### src/rtl/credit_rr_arbiter_if.sv
// Request/grant/credit bundle between the requesters and the credit round-robin arbiter.
interface credit_rr_arbiter_if #(
  parameter int unsigned NUM_REQ      = 4,
  parameter int unsigned CREDIT_WIDTH = 5
);
  logic                    en;
  logic [NUM_REQ-1:0]      req;
  logic                    ret;
  logic [NUM_REQ-1:0]      gnt;
  logic                    gnt_valid;
  logic [CREDIT_WIDTH-1:0] credits;
  logic                    idle;
  logic                    err_overflow;

  modport master (
    output en, req, ret,
    input  gnt, gnt_valid, credits, idle, err_overflow
  );

  modport slave (
    input  en, req, ret,
    output gnt, gnt_valid, credits, idle, err_overflow
  );
endinterface

### src/rtl/credit_rr_arbiter.sv
// Round-robin arbiter sharing one downstream port among NUM_REQ requesters, with a credit
// counter bounding outstanding transactions.
module credit_rr_arbiter #(
  parameter int unsigned NUM_REQ      = 4,
  parameter int unsigned CREDIT_WIDTH = 5,
  parameter int unsigned MAX_CREDITS  = 16
) (
  input logic                clk,
  input logic                rst,
  credit_rr_arbiter_if.slave bus
);

  localparam int unsigned PtrW = (NUM_REQ > 1) ? $clog2(NUM_REQ) : 1;
  localparam logic [CREDIT_WIDTH-1:0] MaxCred = CREDIT_WIDTH'(MAX_CREDITS);

  logic [PtrW-1:0]         r_ptr;
  logic [NUM_REQ-1:0]      r_gnt;
  logic                    r_gnt_valid;
  logic [CREDIT_WIDTH-1:0] r_credits;
  logic                    r_err;

  logic                    w_found;
  logic [PtrW-1:0]         w_sel;
  logic [PtrW-1:0]         w_ptr_nxt;
  logic                    w_issue;
  logic                    w_ret_acc;
  logic                    w_ovf;
  logic [CREDIT_WIDTH-1:0] w_credits_d;

  // Scan ptr, ptr+1, ... wrapping; first requester found wins.
  always_comb begin
    int unsigned idx;
    w_found = 1'b0;
    w_sel   = '0;
    idx     = 0;
    for (int unsigned k = 0; k < NUM_REQ; k++) begin
      idx = (32'(r_ptr) + k) % NUM_REQ;
      if (!w_found && bus.req[PtrW'(idx)]) begin
        w_found = 1'b1;
        w_sel   = PtrW'(idx);
      end
    end
  end

  assign w_ptr_nxt = (w_sel == PtrW'(NUM_REQ - 1)) ? '0 : w_sel + PtrW'(1);

  // Credit check uses only the registered count, never a same-cycle return.
  assign w_issue   = bus.en && (r_credits != '0) && w_found;
  assign w_ret_acc = bus.ret && ((r_credits != MaxCred) || w_issue);
  assign w_ovf     = bus.ret && (r_credits == MaxCred) && !w_issue;

  always_comb begin
    w_credits_d = r_credits;
    if (w_issue && !w_ret_acc) begin
      w_credits_d = r_credits - CREDIT_WIDTH'(1);
    end else if (!w_issue && w_ret_acc) begin
      w_credits_d = r_credits + CREDIT_WIDTH'(1);
    end
  end

  always_ff @(posedge clk) begin
    if (!rst) begin
      r_ptr       <= '0;
      r_gnt       <= '0;
      r_gnt_valid <= 1'b0;
      r_credits   <= MaxCred;
      r_err       <= 1'b0;
    end else begin
      r_credits   <= w_credits_d;
      r_gnt_valid <= w_issue;
      if (w_ovf) begin
        r_err <= 1'b1;
      end
      if (w_issue) begin
        r_gnt <= NUM_REQ'(1) << w_sel;
        r_ptr <= w_ptr_nxt;
      end else begin
        r_gnt <= '0;
      end
    end
  end

  assign bus.gnt          = r_gnt;
  assign bus.gnt_valid    = r_gnt_valid;
  assign bus.credits      = r_credits;
  assign bus.idle         = (r_credits == MaxCred);
  assign bus.err_overflow = r_err;

endmodule

### src/flat_wrapper.sv
// flat-port wrapper written by rule: the top's interface ports become plain ports
module credit_rr_arbiter_flat 
#(
  parameter int unsigned NUM_REQ      = 4,
  parameter int unsigned CREDIT_WIDTH = 5,
  parameter int unsigned MAX_CREDITS  = 16
)
  (clk, rst, bus_en, bus_req, bus_ret, bus_gnt, bus_gnt_valid, bus_credits, bus_idle, bus_err_overflow);
  credit_rr_arbiter_if #(.NUM_REQ(NUM_REQ), .CREDIT_WIDTH(CREDIT_WIDTH)) bus_i ();
  input logic clk;
  input logic rst;
  input wire logic [$bits(bus_i.en)-1:0] bus_en;
  input wire logic [$bits(bus_i.req)-1:0] bus_req;
  input wire logic [$bits(bus_i.ret)-1:0] bus_ret;
  output wire logic [$bits(bus_i.gnt)-1:0] bus_gnt;
  output wire logic [$bits(bus_i.gnt_valid)-1:0] bus_gnt_valid;
  output wire logic [$bits(bus_i.credits)-1:0] bus_credits;
  output wire logic [$bits(bus_i.idle)-1:0] bus_idle;
  output wire logic [$bits(bus_i.err_overflow)-1:0] bus_err_overflow;
  assign bus_i.en = bus_en;
  assign bus_i.req = bus_req;
  assign bus_i.ret = bus_ret;
  assign bus_gnt = bus_i.gnt;
  assign bus_gnt_valid = bus_i.gnt_valid;
  assign bus_credits = bus_i.credits;
  assign bus_idle = bus_i.idle;
  assign bus_err_overflow = bus_i.err_overflow;
  credit_rr_arbiter #(.NUM_REQ(NUM_REQ), .CREDIT_WIDTH(CREDIT_WIDTH), .MAX_CREDITS(MAX_CREDITS)) u_core (.clk(clk), .rst(rst), .bus(bus_i));
endmodule
### config.mk
export PLATFORM = ihp-sg13g2
export DESIGN_NAME = credit_rr_arbiter_flat
export DESIGN_NICKNAME = d
export VERILOG_FILES = /design/src/rtl/credit_rr_arbiter_if.sv /design/src/rtl/credit_rr_arbiter.sv /design/src/flat_wrapper.sv
export SDC_FILE = /design/constraint.sdc
export NUM_CORES = 1
export LEC_CHECK = 0
export BUFFER_PORTS_ARGS = -buffer_cell sg13g2_buf_2
export CAP_MARGIN = 20
export CORE_AREA = 25 25 88 91
export CTS_CLUSTER_DIAMETER = 30
export DETAILED_ROUTE_END_ITERATION = 6
export DIE_AREA = 0 0 113 116
export GPL_TIMING_DRIVEN = 0
export SYNTH_ARGS = -nofsm -noshare
export SYNTH_HDL_FRONTEND = slang
export SYNTH_SLANG_ARGS = --single-unit
export TNS_END_PERCENT = 1
### constraint.sdc
create_clock -name clk -period 2.4 [get_ports clk]
set_clock_uncertainty 0.1 [all_clocks]
set_input_delay 0 -clock clk [delete_from_list [all_inputs] [get_ports clk]]
set_output_delay 0 -clock clk [all_outputs]
set_load 0.1 [all_outputs]
; ---- Yosys cells after proc, flatten, opt, wreduce, memory -nomap -nowiden
; Cells that the tools add are included.
[word_totals]
register_bits = 13
inputBits = 8
out_inout_bits = 12
elab_cells = 57
[classes]
n_addsub = 6
magnitude_cmp = 4
eq_ne = 3
shift = 1
mux = 19
n_reduce_logical = 19
[op_table]
columns = cell, count
row1 = less-than comparator 2 x 3 -> 1 bit (second input constant), 4
row2 = logical AND 1 bit, 10
row3 = two-way mux 2 bit, 5
row4 = two-way mux 5 bit, 2
row5 = binary-select mux 1 bit (select 2 bit), 4
row6 = two-way mux 1 bit, 8
row7 = adder 5 x 1 -> 5 bit (second input constant), 1
row8 = == test 5 bit (second input constant), 1
row9 = logical NOT 1 bit, 5
row10 = inequality test 5 bit (second input constant), 1
row11 = nonzero test 5 bit, 1
row12 = subtractor 5 x 1 -> 5 bit (second input constant), 1
row13 = adder 2 x 1 -> 2 bit (second input constant), 2
row14 = adder 2 bit (second input constant), 2
row15 = << shifter 1 x 2 -> 4 bit (first input constant), 1
row16 = == test 2 bit (second input constant), 1
row17 = AND reduction 2 bit, 1
row18 = nonzero test 2 bit, 1
row19 = logical OR 1 bit, 1

; ---- Depth between registers and ports, before layout
; Gate-level depths: netlist (run 1).
[logic_depth]
depth_word = 18
depth_mapped = 6
ltp_nobuf = 5

; ---- Worst setup path after synthesis (run 1)
; Ideal clock, no wire load.
[synth_path]
path_type = reg2reg
start = reg u_core.r_credits[1] (netlist: u_core.bus.credits[1])
end = reg u_core.r_err (netlist: u_core.bus.err_overflow)
setup_ns = 0.124
arrival_ns = 1.323
t_required_ns = 2.176
path_slack_ns = 0.853
stages_incl_launch_ff = 5
n_path_buf = 0
period_less_slack_ns = 1.547
cell_sequence = dfrbpq_1 > nor4_2 > and2_1 > nand3_1 > a21oi_1
[synth_between]
elab_cells_between_ends = 7
cone_classes = 1 x eq/ne / 6 x reduce/logical
[synth_rtl]
columns = item, line
row1 = start: declaration, credit_rr_arbiter.sv:19  ; logic [CREDIT_WIDTH-1:0] r_credits;
row2 = start signal: assignment, credit_rr_arbiter.sv:66  ; r_credits <= MaxCred;
row3 = start signal: assignment, credit_rr_arbiter.sv:69  ; r_credits <= w_credits_d;
row4 = == test 5 bit, -
row5 = via bus_idle, flat_wrapper.sv:18  ; output wire logic [$bits(bus_i.idle)-1:0] bus_idle;
row6 = logical AND 1 bit (2 in series), credit_rr_arbiter.sv:50  ; assign w_ovf = bus.ret && (r_credits == MaxCred) && !w_issue;
row7 = end signal: assignment, credit_rr_arbiter.sv:67  ; r_err <= 1'b0;
row8 = end signal: assignment, credit_rr_arbiter.sv:72  ; r_err <= 1'b1;
row9 = end: declaration, credit_rr_arbiter.sv:20  ; logic r_err;
; The timed path passes the listed nets, and every way through them passes these cells.
; A chain may end at the register's enable or synchronous reset.

; ---- Final worst setup path (run 1)
[layout_path]
start = reg u_core.r_credits[1] (netlist: u_core.bus.credits[1])
end = reg u_core.r_credits[2] (netlist: u_core.bus.credits[2])
[layout_between]
elab_chain_cells = 8
elab_cells_between_ends = 15
cone_classes = 2 x add/sub / 1 x eq/ne / 2 x mux / 10 x reduce/logical
[layout_rtl]
columns = item
row1 = "parallel branches: the longest is 8 deep, another holds adder 5 x 1 -> 5 bit"
; Several ways; the timed one is not identified. The select of a mux whose other input is x is not followed.

==> impl_metrics.csv, run 1 <==
group,metric,value,unit
finish,fin_cells,123,
drt,drc,0,
finish,drive_gt1_share,19.5,%
placed_design,hpwl,2150,um
worst_setup_path,crit_arrival,1.25,ns
clocking,cts-root-buf,"buf_2",
synth,synth_seq_area_share,47.9,%
clocking,tritoncts,"built",
global_route,grt.total_usage,2.82,%
timing,drv_fanout,0,
worst_setup_path,cp-startpoint,"u_core.bus.credits[1]",
global_route,grt_overflow,0,
clocking,clkLatencyLatePin,0.17,ns
drt,dr_wl_metal4,37,um
timing,fin_crit,1.28,ns
placed_design,placedCellCount,117,
finish,antenna_cells,0,
timing,timing.hold.ws,0.0258,ns
worst_setup_path,crit_path_max_incr_delay,0.27,ns
pwr,p_leak,151,nW
clocking,clock-sinks,13,
worst_setup_path,cp_cell_sequence,"nor4_2 -> a221oi_1 -> buf_4 -> mux2_1 -> xnor2_1 -> and2_1",
worst_setup_path,critPathLaunchType,"register",
clocking,cts_max_level,1,
clocking,clockBufferDepth,2,
synth,ys_warn_count,1,
pwr,vdd_ir_drop_max,4.11,mV
placed_design,io_buffers,19,
die,die_w,113,um
worst_setup_path,cpLargestDelayFamily,"simple AND/OR/NAND/NOR gates",
timing,setup_violations,0,
drt,wl_metal3,1140,um
worst_setup_path,crit_fanout,7,
timing,fmax,779,MHz
worst_setup_path,crit_type,"reg2reg",
drt,vias,661,
clocking,cts_buffers,3,
status,outcome,"finished, final reports clean",
drt,wire_per_inst,21.3,um
worst_setup_path,ff2ff_setup_slack,1.12,ns
synth,synth.avg_cell_area,15.5,sq um
min_path,min_path_type,"in2reg",
timing,tns,0,ns
synth,ys_types,23,
global_route,grt_pass1_wl,4070,um
die,nWellTaps,0,
flow_run,cap_violations,0,
die,io_pins,20,
die,start_util,33.2,%
clocking,cts_resized,0,
timing,fin_crit_sh,53.5,%
worst_setup_path,worst-path-buf-inv,1,
timing,worst_pin_slew,0.219,ns
global_route,grt_pass1_vias,636,
global_route,grt_max_degree,9,
timing,hold_viol_final,0,
pwr,power_per_cell_area,476,mW/mm^2
finish,postLayoutCoreUtil,41.3,%
min_path,min_from,"bus_en",
die,die_h,116,um
finish,area.growth.synth_to_final,24.4,%
finish,final_cell_area,0.00165,sq mm
synth,synth_cells,86,
worst_setup_path,end_kind,"register",
die,die_area,0.0131,sq mm
timing,rsz0062_at_grt,"no",
placed_design,place_congestion,0.515,
global_route,antenna_found_initial,0,
drt,drt_iter0_drc,34,
finish,nets,132,
worst_setup_path,cpMaxStageDelayCell,"dfrbpq_1",
clocking,clk_pin_slew_worst_paths,0.08,ns
drt,dr.pass1.iters,4,
drt,viasPerCell,5.37,
worst_setup_path,required,2.37,ns
drt,drt_wl_total,2620,um
die,fp.coreArea,0.00401,sq mm
worst_setup_path,regToRegStartpoint,"u_core.bus.credits[1]",
synth,synth_area,0.00133,sq mm
placed_design,dpl-instance-area,0.00159,sq mm
drt,wl_metal2,1440,um
drt,ant_nets,0,
finish,fillerInstances,272,
die,rows,17,
timing,max_slew_margin,91.3,%
synth,ys_ff_latch,13,
timing,drv_slew,0,
==> metrics by stage <==
step           worst slack, ns  power [W]
2_1_floorplan            0.853   0.000650
3_3_place_gp              1.16   0.000716
3_5_place_dp              1.13   0.000724
4_1_cts                   1.10   0.000794
5_1_grt                   1.04   0.000825
6_report                  1.12   0.000788
==> path summary, 6_finish.rpt <==
check	endpoint	cells past startpoint
max	u_core.bus.credits[2]	6
min	u_core.bus.err_overflow	4
max reg2reg	u_core.bus.credits[2]	6
min reg2reg	u_core.bus.err_overflow	2
==> state kept, by name, indices dropped and copies added (netlist names) <==
name                     flops
u_core.r_ptr                 2
u_core.bus.gnt_valid         1
u_core.bus.credits           5
u_core.bus.gnt               4
u_core.bus.err_overflow      1
==> placed cells by master (no fill, tap or decap), drive strengths merged <==
master       count
xnor2            5
and2             5
mux2             1
a21oi            8
xor2             1
a22oi            2
nand2            8
nand2b           3
nor3             1
nor4             2
tiehi           13
nor2b            3
a221oi           4
dlygate4sd3      2
nand4            1
nand3            2
buf             23
inv              8
or3              1
or4              1
dfrbpq          13
o21ai            2
nor2            14
==> logic make-up (layout without fill, tap and decap cells) <==
logic type	after synthesis	after routing	share of synthesized area, %
simple gates	41	41	26.9
other cells	1	13	0.546
xor+xnor	6	6	6.55
flops	13	13	47.9
compound gates	16	16	12.8
mux	1	1	1.36
buf+inv	8	33	3.96
==> layout make-up <==
class | count | area, sq um | share of cell area [%]
clock buffer | 3 | 27.2 | 1.64
inverter | 7 | 38.1 | 2.30
tie | 13 | 94.3 | 5.70
buffer | 1 | 14.5 | 0.877
multi-input combinational | 64 | 633 | 38.3
clock inverter | 1 | 5.44 | 0.329
sequential | 13 | 637 | 38.5
timing repair buffer | 21 | 205 | 12.4
==> where the power goes <==
part            total, W  internal [W]  switching, W
registers       0.000379      0.000344     0.0000353
logic           0.000339     0.0000935      0.000246
clock network  0.0000697     0.0000264     0.0000431
==> synthesized netlist by cell type <==
cell | n | area share (%)
xor2_1 | 1 | 1.1
and2_1 | 5 | 3.4
a22oi_1 | 2 | 1.6
xnor2_1 | 5 | 5.5
a221oi_1 | 4 | 4.4
nand4_1 | 1 | 0.82
nor4_2 | 1 | 1.6
or4_1 | 1 | 1.1
tiehi | 1 | 0.55
nor2_1 | 14 | 7.6
inv_1 | 7 | 2.9
nor4_1 | 1 | 0.82
o21ai_1 | 2 | 1.4
or3_1 | 1 | 0.96
nand3_1 | 2 | 1.4
buf_4 | 1 | 1.1
nand2b_1 | 3 | 2.0
mux2_1 | 1 | 1.4
a21oi_1 | 8 | 5.5
dfrbpq_1 | 13 | 48
nor3_1 | 1 | 0.68
nand2_1 | 8 | 4.4
nor2b_1 | 3 | 2.0
==> routing by layer <==
metal / vias up / track usage (%) / share of wire [%]
Metal1: 361 / - / -
Metal2: 290 / 7.17 / 55
Metal3: 10 / 4.37 / 44
Metal4: 0 / 0 / 1.4
Metal5: - / 0 / 0
==> what timing repair did <==
| item | CTS | global route |
|---|---|---|
| hold endpoints to repair | 5 | 0 |
| hold buffers | 2 | 0 |
| setup buffers | 0 | 0 |
==> worst min-delay path, delay by kind of cell <==
family | cells | cell delay, ns
AO/OA/AOI/OAI | 1 | 0.06
buffers and inverters | 1 | 0.08
AND/OR/NAND/NOR | 2 | 0.13
Note: power is estimated with default switching activity, not from simulation.
==> run 2: changes to the inputs <==
==> constraint.sdc (replaced) <==
create_clock -name clk -period 1.15 [get_ports clk]
set_clock_uncertainty 0.1 [all_clocks]
set_input_delay 0 -clock clk [delete_from_list [all_inputs] [get_ports clk]]
set_output_delay 0 -clock clk [all_outputs]
set_load 0.1 [all_outputs]
==> impl_metrics.csv, run 2 (synthesized netlist as in run 1, its figures left out) <==
group,metric,value,unit
status,outcome,"finished, final reports clean",
clocking,cts_buffers,3,
finish,drive_gt1_share,27.1,%
die,rows,17,
global_route,grt_max_degree,9,
pwr,power_per_cell_area,1000,mW/mm^2
clocking,tritoncts,"built",
finish,area.growth.synth_to_final,31.0,%
clocking,cts-root-buf,"buf_2",
worst_setup_path,cp-startpoint,"u_core.bus.credits[1]",
drt,vias,656,
drt,drt_iter0_drc,56,
pwr,netSwitchingPower,0.000699,W
timing,hold_viol_final,0,
placed_design,dpl-instance-area,0.00160,sq mm
die,nWellTaps,0,
finish,antenna_cells,0,
timing,max_slew_margin,91.1,%
placed_design,placedCellCount,117,
die,die_h,116,um
clocking,cts_max_level,1,
timing,timing.hold.ws,0.0315,ns
timing,fin_crit_sh,99.7,%
die,die_area,0.0131,sq mm
pwr,pwr-share-seq,43.9,%
pwr,combPwrFrac,47.4,%
finish,nets,138,
worst_setup_path,end_kind,"register",
clocking,clkLatencyLatePin,0.18,ns
drt,ant_nets,0,
timing,setup_violations,0,
placed_design,place_congestion,0.500,
global_route,antenna_found_initial,0,
timing,rsz0062_at_grt,"yes",
clocking,clk_pin_slew_worst_paths,0.07,ns
clocking,clock-sinks,13,
drt,dr.pass1.iters,4,
drt,viasPerCell,5.09,
die,start_util,33.2,%
die,die_w,113,um
pwr,vdd_ir_drop_max,6.92,mV
global_route,grt_pass1_vias,648,
worst_setup_path,required,1.11,ns
timing,worst_pin_slew,0.223,ns
worst_setup_path,crit_fanout,4,
worst_setup_path,crit_arrival,1.11,ns
timing,fin_crit,1.15,ns
finish,fin_cells,129,
die,fp.coreArea,0.00401,sq mm
placed_design,io_buffers,19,
timing,drv_fanout,0,
pwr,p_leak,148,nW
worst_setup_path,critPathLaunchType,"register",
timing,drv_slew,0,
drt,wire_per_inst,20.3,um
clocking,clockBufferDepth,2,
min_path,min_path_type,"in2reg",
drt,drc,0,
finish,largest_reg_flops,5,
worst_setup_path,crit_type,"reg2reg",
worst_setup_path,regToRegStartpoint,"u_core.bus.credits[1]",
finish,final_cell_area,0.00174,sq mm
global_route,grt.total_usage,2.83,%
pwr,switching_share,40.0,%
min_path,min_from,"bus_en",
pwr,internal_power,0.00105,W
timing,fmax,872,MHz
pwr,fin_total_pwr,0.00175,W
global_route,grt_overflow,0,
flow_run,cap_violations,0,
finish,final_common_cell,"buf_2",
finish,final_cell_mix,"23 x buf_2, 14 x nor2_1, 13 x tiehi, 8 x nand2_1, 8 x dfrbpq_1",
drt,drt_wl_total,2620,um
global_route,grt_pass1_wl,4050,um
pwr,clock_power_share,8.6,%
die,io_pins,20,
placed_design,hpwl,2060,um
==> run 2: cell type report <==
cell class / instances / area (sq um)
Buffer: 1 / 14.5
Clock buffer: 3 / 27.2
Clock inverter: 1 / 5.44
Fill cell: 260 / 2270
Inverter: 7 / 39.9
Multi-Input combinational cell: 64 / 648
Sequential cell: 13 / 646
Tie cell: 13 / 94.3
Timing Repair Buffer: 27 / 267
==> run 2: metal layers <==
metal   track usage (%)  routed length (um)  up-vias
Metal1                -                   -      375
Metal2             7.14                1430      272
Metal3             4.45                1170        9
Metal4                0                  21        0
Metal5                0                   0        -
==> run 2: power groups by stage <==
stage	combinational (W)	clock (W)	sequential (W)
2_1_floorplan	0.000331	0	0.00104
3_3_place_gp	0.000704	0	0.000808
3_5_place_dp	0.000712	0	0.000814
4_1_cts	0.000786	0.000156	0.000769
5_1_grt	0.000885	0.000174	0.000774
6_report	0.000830	0.000151	0.000768
==> run 2: through the flow <==
stage          setup WS, ns  util [%]  setup TNS, ns
6_report            0.00386      43.4              0
5_1_grt             -0.0518      43.4         -0.154
4_1_cts             0.00567      42.7              0
3_5_place_dp        -0.0715      39.9        -0.0980
3_3_place_gp        -0.0537      39.9        -0.0649
2_1_floorplan        -0.144         -         -0.469
==> run 2: worst paths after layout <==
kind	depth (start not counted)	to	slack, ns
max	6	u_core.bus.credits[2]	0.004
min	4	u_core.bus.err_overflow	0.03
max reg2reg	6	u_core.bus.credits[2]	0.004
min reg2reg	2	u_core.bus.err_overflow	0.20
==> run 2: worst max-delay path: stages (launching register included) <==
cell and delay [ns]:
dfrbpq_2 0.21, nor4_2 0.19, a221oi_1 0.12, buf_4 0.11, mux2_1 0.14, xnor2_1 0.08, and2_1 0.09
==> run 2: repair_timing <==
item | CTS | global route
hold endpoints to repair | 6 | 0
hold buffers | 2 | 0
setup endpoints to repair | 2 | 9
setup buffers | 6 | 0
gates resized for setup | 0 | 5
pin swaps | 2 | 1
==> run 3: changes to the inputs <==
--- a/config.mk
+++ b/config.mk
@@ -5,7 +5,7 @@
 export SDC_FILE = /design/constraint.sdc
 export NUM_CORES = 1
 export LEC_CHECK = 0
-export BUFFER_PORTS_ARGS = -buffer_cell sg13g2_buf_2
+export BUFFER_PORTS_ARGS = -buffer_cell sg13g2_buf_4
 export CAP_MARGIN = 20
 export CORE_AREA = 25 25 88 91
 export CTS_CLUSTER_DIAMETER = 30
==> impl_metrics.csv, run 3 (synthesized netlist as in run 1, its figures left out) <==
group,metric,value,unit
status,outcome,"finished, final reports clean",
global_route,grt_pass1_wl,4280,um
drt,dr.pass1.iters,4,
placed_design,dpl-instance-area,0.00170,sq mm
die,start_util,33.2,%
timing,drv_slew,0,
finish,drive_gt1_share,25.2,%
worst_setup_path,required,1.11,ns
worst_setup_path,crit_arrival,1.10,ns
die,io_pins,20,
drt,drc,0,
clocking,clk_pin_slew_worst_paths,0.08,ns
worst_setup_path,cp-startpoint,"u_core.bus.credits[1]",
placed_design,pre_cts_ws,-0.0624,ns
finish,antenna_cells,0,
worst_setup_path,cpMaxStageDelayCell,"dfrbpq_2",
timing,fin_crit_sh,98.4,%
finish,final_cell_area,0.00184,sq mm
die,die_h,116,um
finish,multi_input_area,640,sq um
timing,hold_viol_final,0,
finish,nets,140,
timing,fmax,884,MHz
worst_setup_path,crit_end,"u_core.bus.credits[1]",
clocking,clkLatencyLatePin,0.18,ns
clocking,cts_max_level,1,
timing,fin_crit,1.13,ns
worst_setup_path,cp_cell_sequence,"nor4_2 -> a221oi_1 -> buf_4 -> buf_1 -> a22oi_1 -> xor2_1 -> nor2_1",
drt,drt_iter0_drc,35,
worst_setup_path,ff2ff_setup_slack,0.02,ns
die,nWellTaps,0,
worst_setup_path,cpLargestDelayFamily,"simple AND/OR/NAND/NOR gates",
placed_design,place_congestion,0.501,
worst_setup_path,reg2regPathDepth,7,
placed_design,io_buffers,19,
finish,fillerInstances,255,
pwr,power_per_cell_area,956,mW/mm^2
finish,area.growth.synth_to_final,38.1,%
worst_setup_path,crit_cells,7,
pwr,fin_total_pwr,0.00175,W
worst_setup_path,crit_path_max_incr_delay,0.21,ns
placed_design,hpwl,2080,um
timing,max_slew_margin,92.1,%
die,rows,17,
global_route,grt_overflow,0,
clocking,cts_buffers,3,
worst_setup_path,worst-path-buf-inv,2,
global_route,grt_max_degree,9,
clocking,clock-sinks,13,
finish,layout.area.seq,646,sq um
global_route,grt.total_usage,2.98,%
worst_setup_path,reg2reg_to,"u_core.bus.credits[1]",
pwr,p_leak,145,nW
timing,timing.hold.ws,0.0105,ns
clocking,clockBufferDepth,2,
flow_run,cap_violations,0,
worst_setup_path,critPathLaunchType,"register",
timing,rsz0062_at_grt,"yes",
finish,final_cell_mix,"20 x buf_4, 14 x nor2_1, 13 x tiehi",
drt,vias,658,
worst_setup_path,regToRegStartpoint,"u_core.bus.credits[1]",
drt,ant_nets,0,
drt,drt_wl_total,2670,um
die,die_w,113,um
worst_setup_path,crit_type,"reg2reg",
die,die_area,0.0131,sq mm
global_route,antenna_found_initial,0,
worst_setup_path,end_kind,"register",
finish,postLayoutCoreUtil,45.8,%
drt,wire_per_inst,20.4,um
worst_setup_path,crit_fanout,6,
global_route,grt_pass1_vias,680,
clocking,tritoncts,"built",
clocking,cts-root-buf,"buf_2",
timing,drv_fanout,0,
timing,worst_slack,0.0181,ns
pwr,vdd_ir_drop_max,9.96,mV
min_path,min_path_type,"in2reg",
finish,final_common_cell,"buf_4",
drt,viasPerCell,5.02,
timing,setup_violations,0,
finish,largest_reg_flops,5,
timing,worst_pin_slew,0.199,ns
die,fp.coreArea,0.00401,sq mm
## run 3: report_power, final
part | switching [W] | internal, W
Clock | 0.0000940 | 0.0000552
Combinational | 0.000549 | 0.000281
Sequential | 0.0000479 | 0.000727
## run 3: through the flow
stage	TNS [ns]	instances
after floorplan	-0.469	98
after global placement	-0.0647	117
after detailed placement	-0.0836	117
after CTS	0	127
after global routing	-0.226	131
final	0	131
## run 3: tightest hold or removal path, cell delays in order
cell and delay [ns]:
buf_4 0.06, a21oi_1 0.06, nor3_1 0.06, nand2_1 0.05
nor2_1 0.03
## run 3: how the worst min path moves through the flow
stage / depth (start not counted) / end / slack [ns] / from
3_3_place_gp: 2 / u_core.bus.credits[4] / 0.07 / rst
4_1_cts: 5 / u_core.bus.gnt[1] / 0.005 / bus_req[3]
2_1_floorplan: 1 / u_core.bus.credits[4] / -0.04 / rst
5_1_grt: 4 / u_core.bus.err_overflow / 0.02 / bus_en
3_5_place_dp: 2 / u_core.bus.credits[4] / 0.06 / rst
6_report: 5 / u_core.bus.gnt[1] / 0.01 / bus_req[3]
## run 3: repair_timing
action | in CTS | in global routing
endpoints found under the setup margin | 2 | 10
hold buffers | 2 | 0
pin swaps | 2 | 1
endpoints found under the hold margin | 13 | 0
resized for setup | 0 | 3
setup buffers | 4 | 4
## run 3: area by class of cell
cell class	count	area share [%]
clock buffer	3	1.48
buffer	1	0.791
clock inverter	1	0.296
timing repair buffer	29	20.2
multi-input combinational	64	34.9
tie	13	5.14
sequential	13	35.2
inverter	7	2.08
## run 3: metal layers
metal	share of wire (%)	GRT usage, %	wire length [um]
Metal3	44	4.65	1170
Metal2	55	7.56	1470
Metal4	1.1	0	30
Metal5	0	0	0
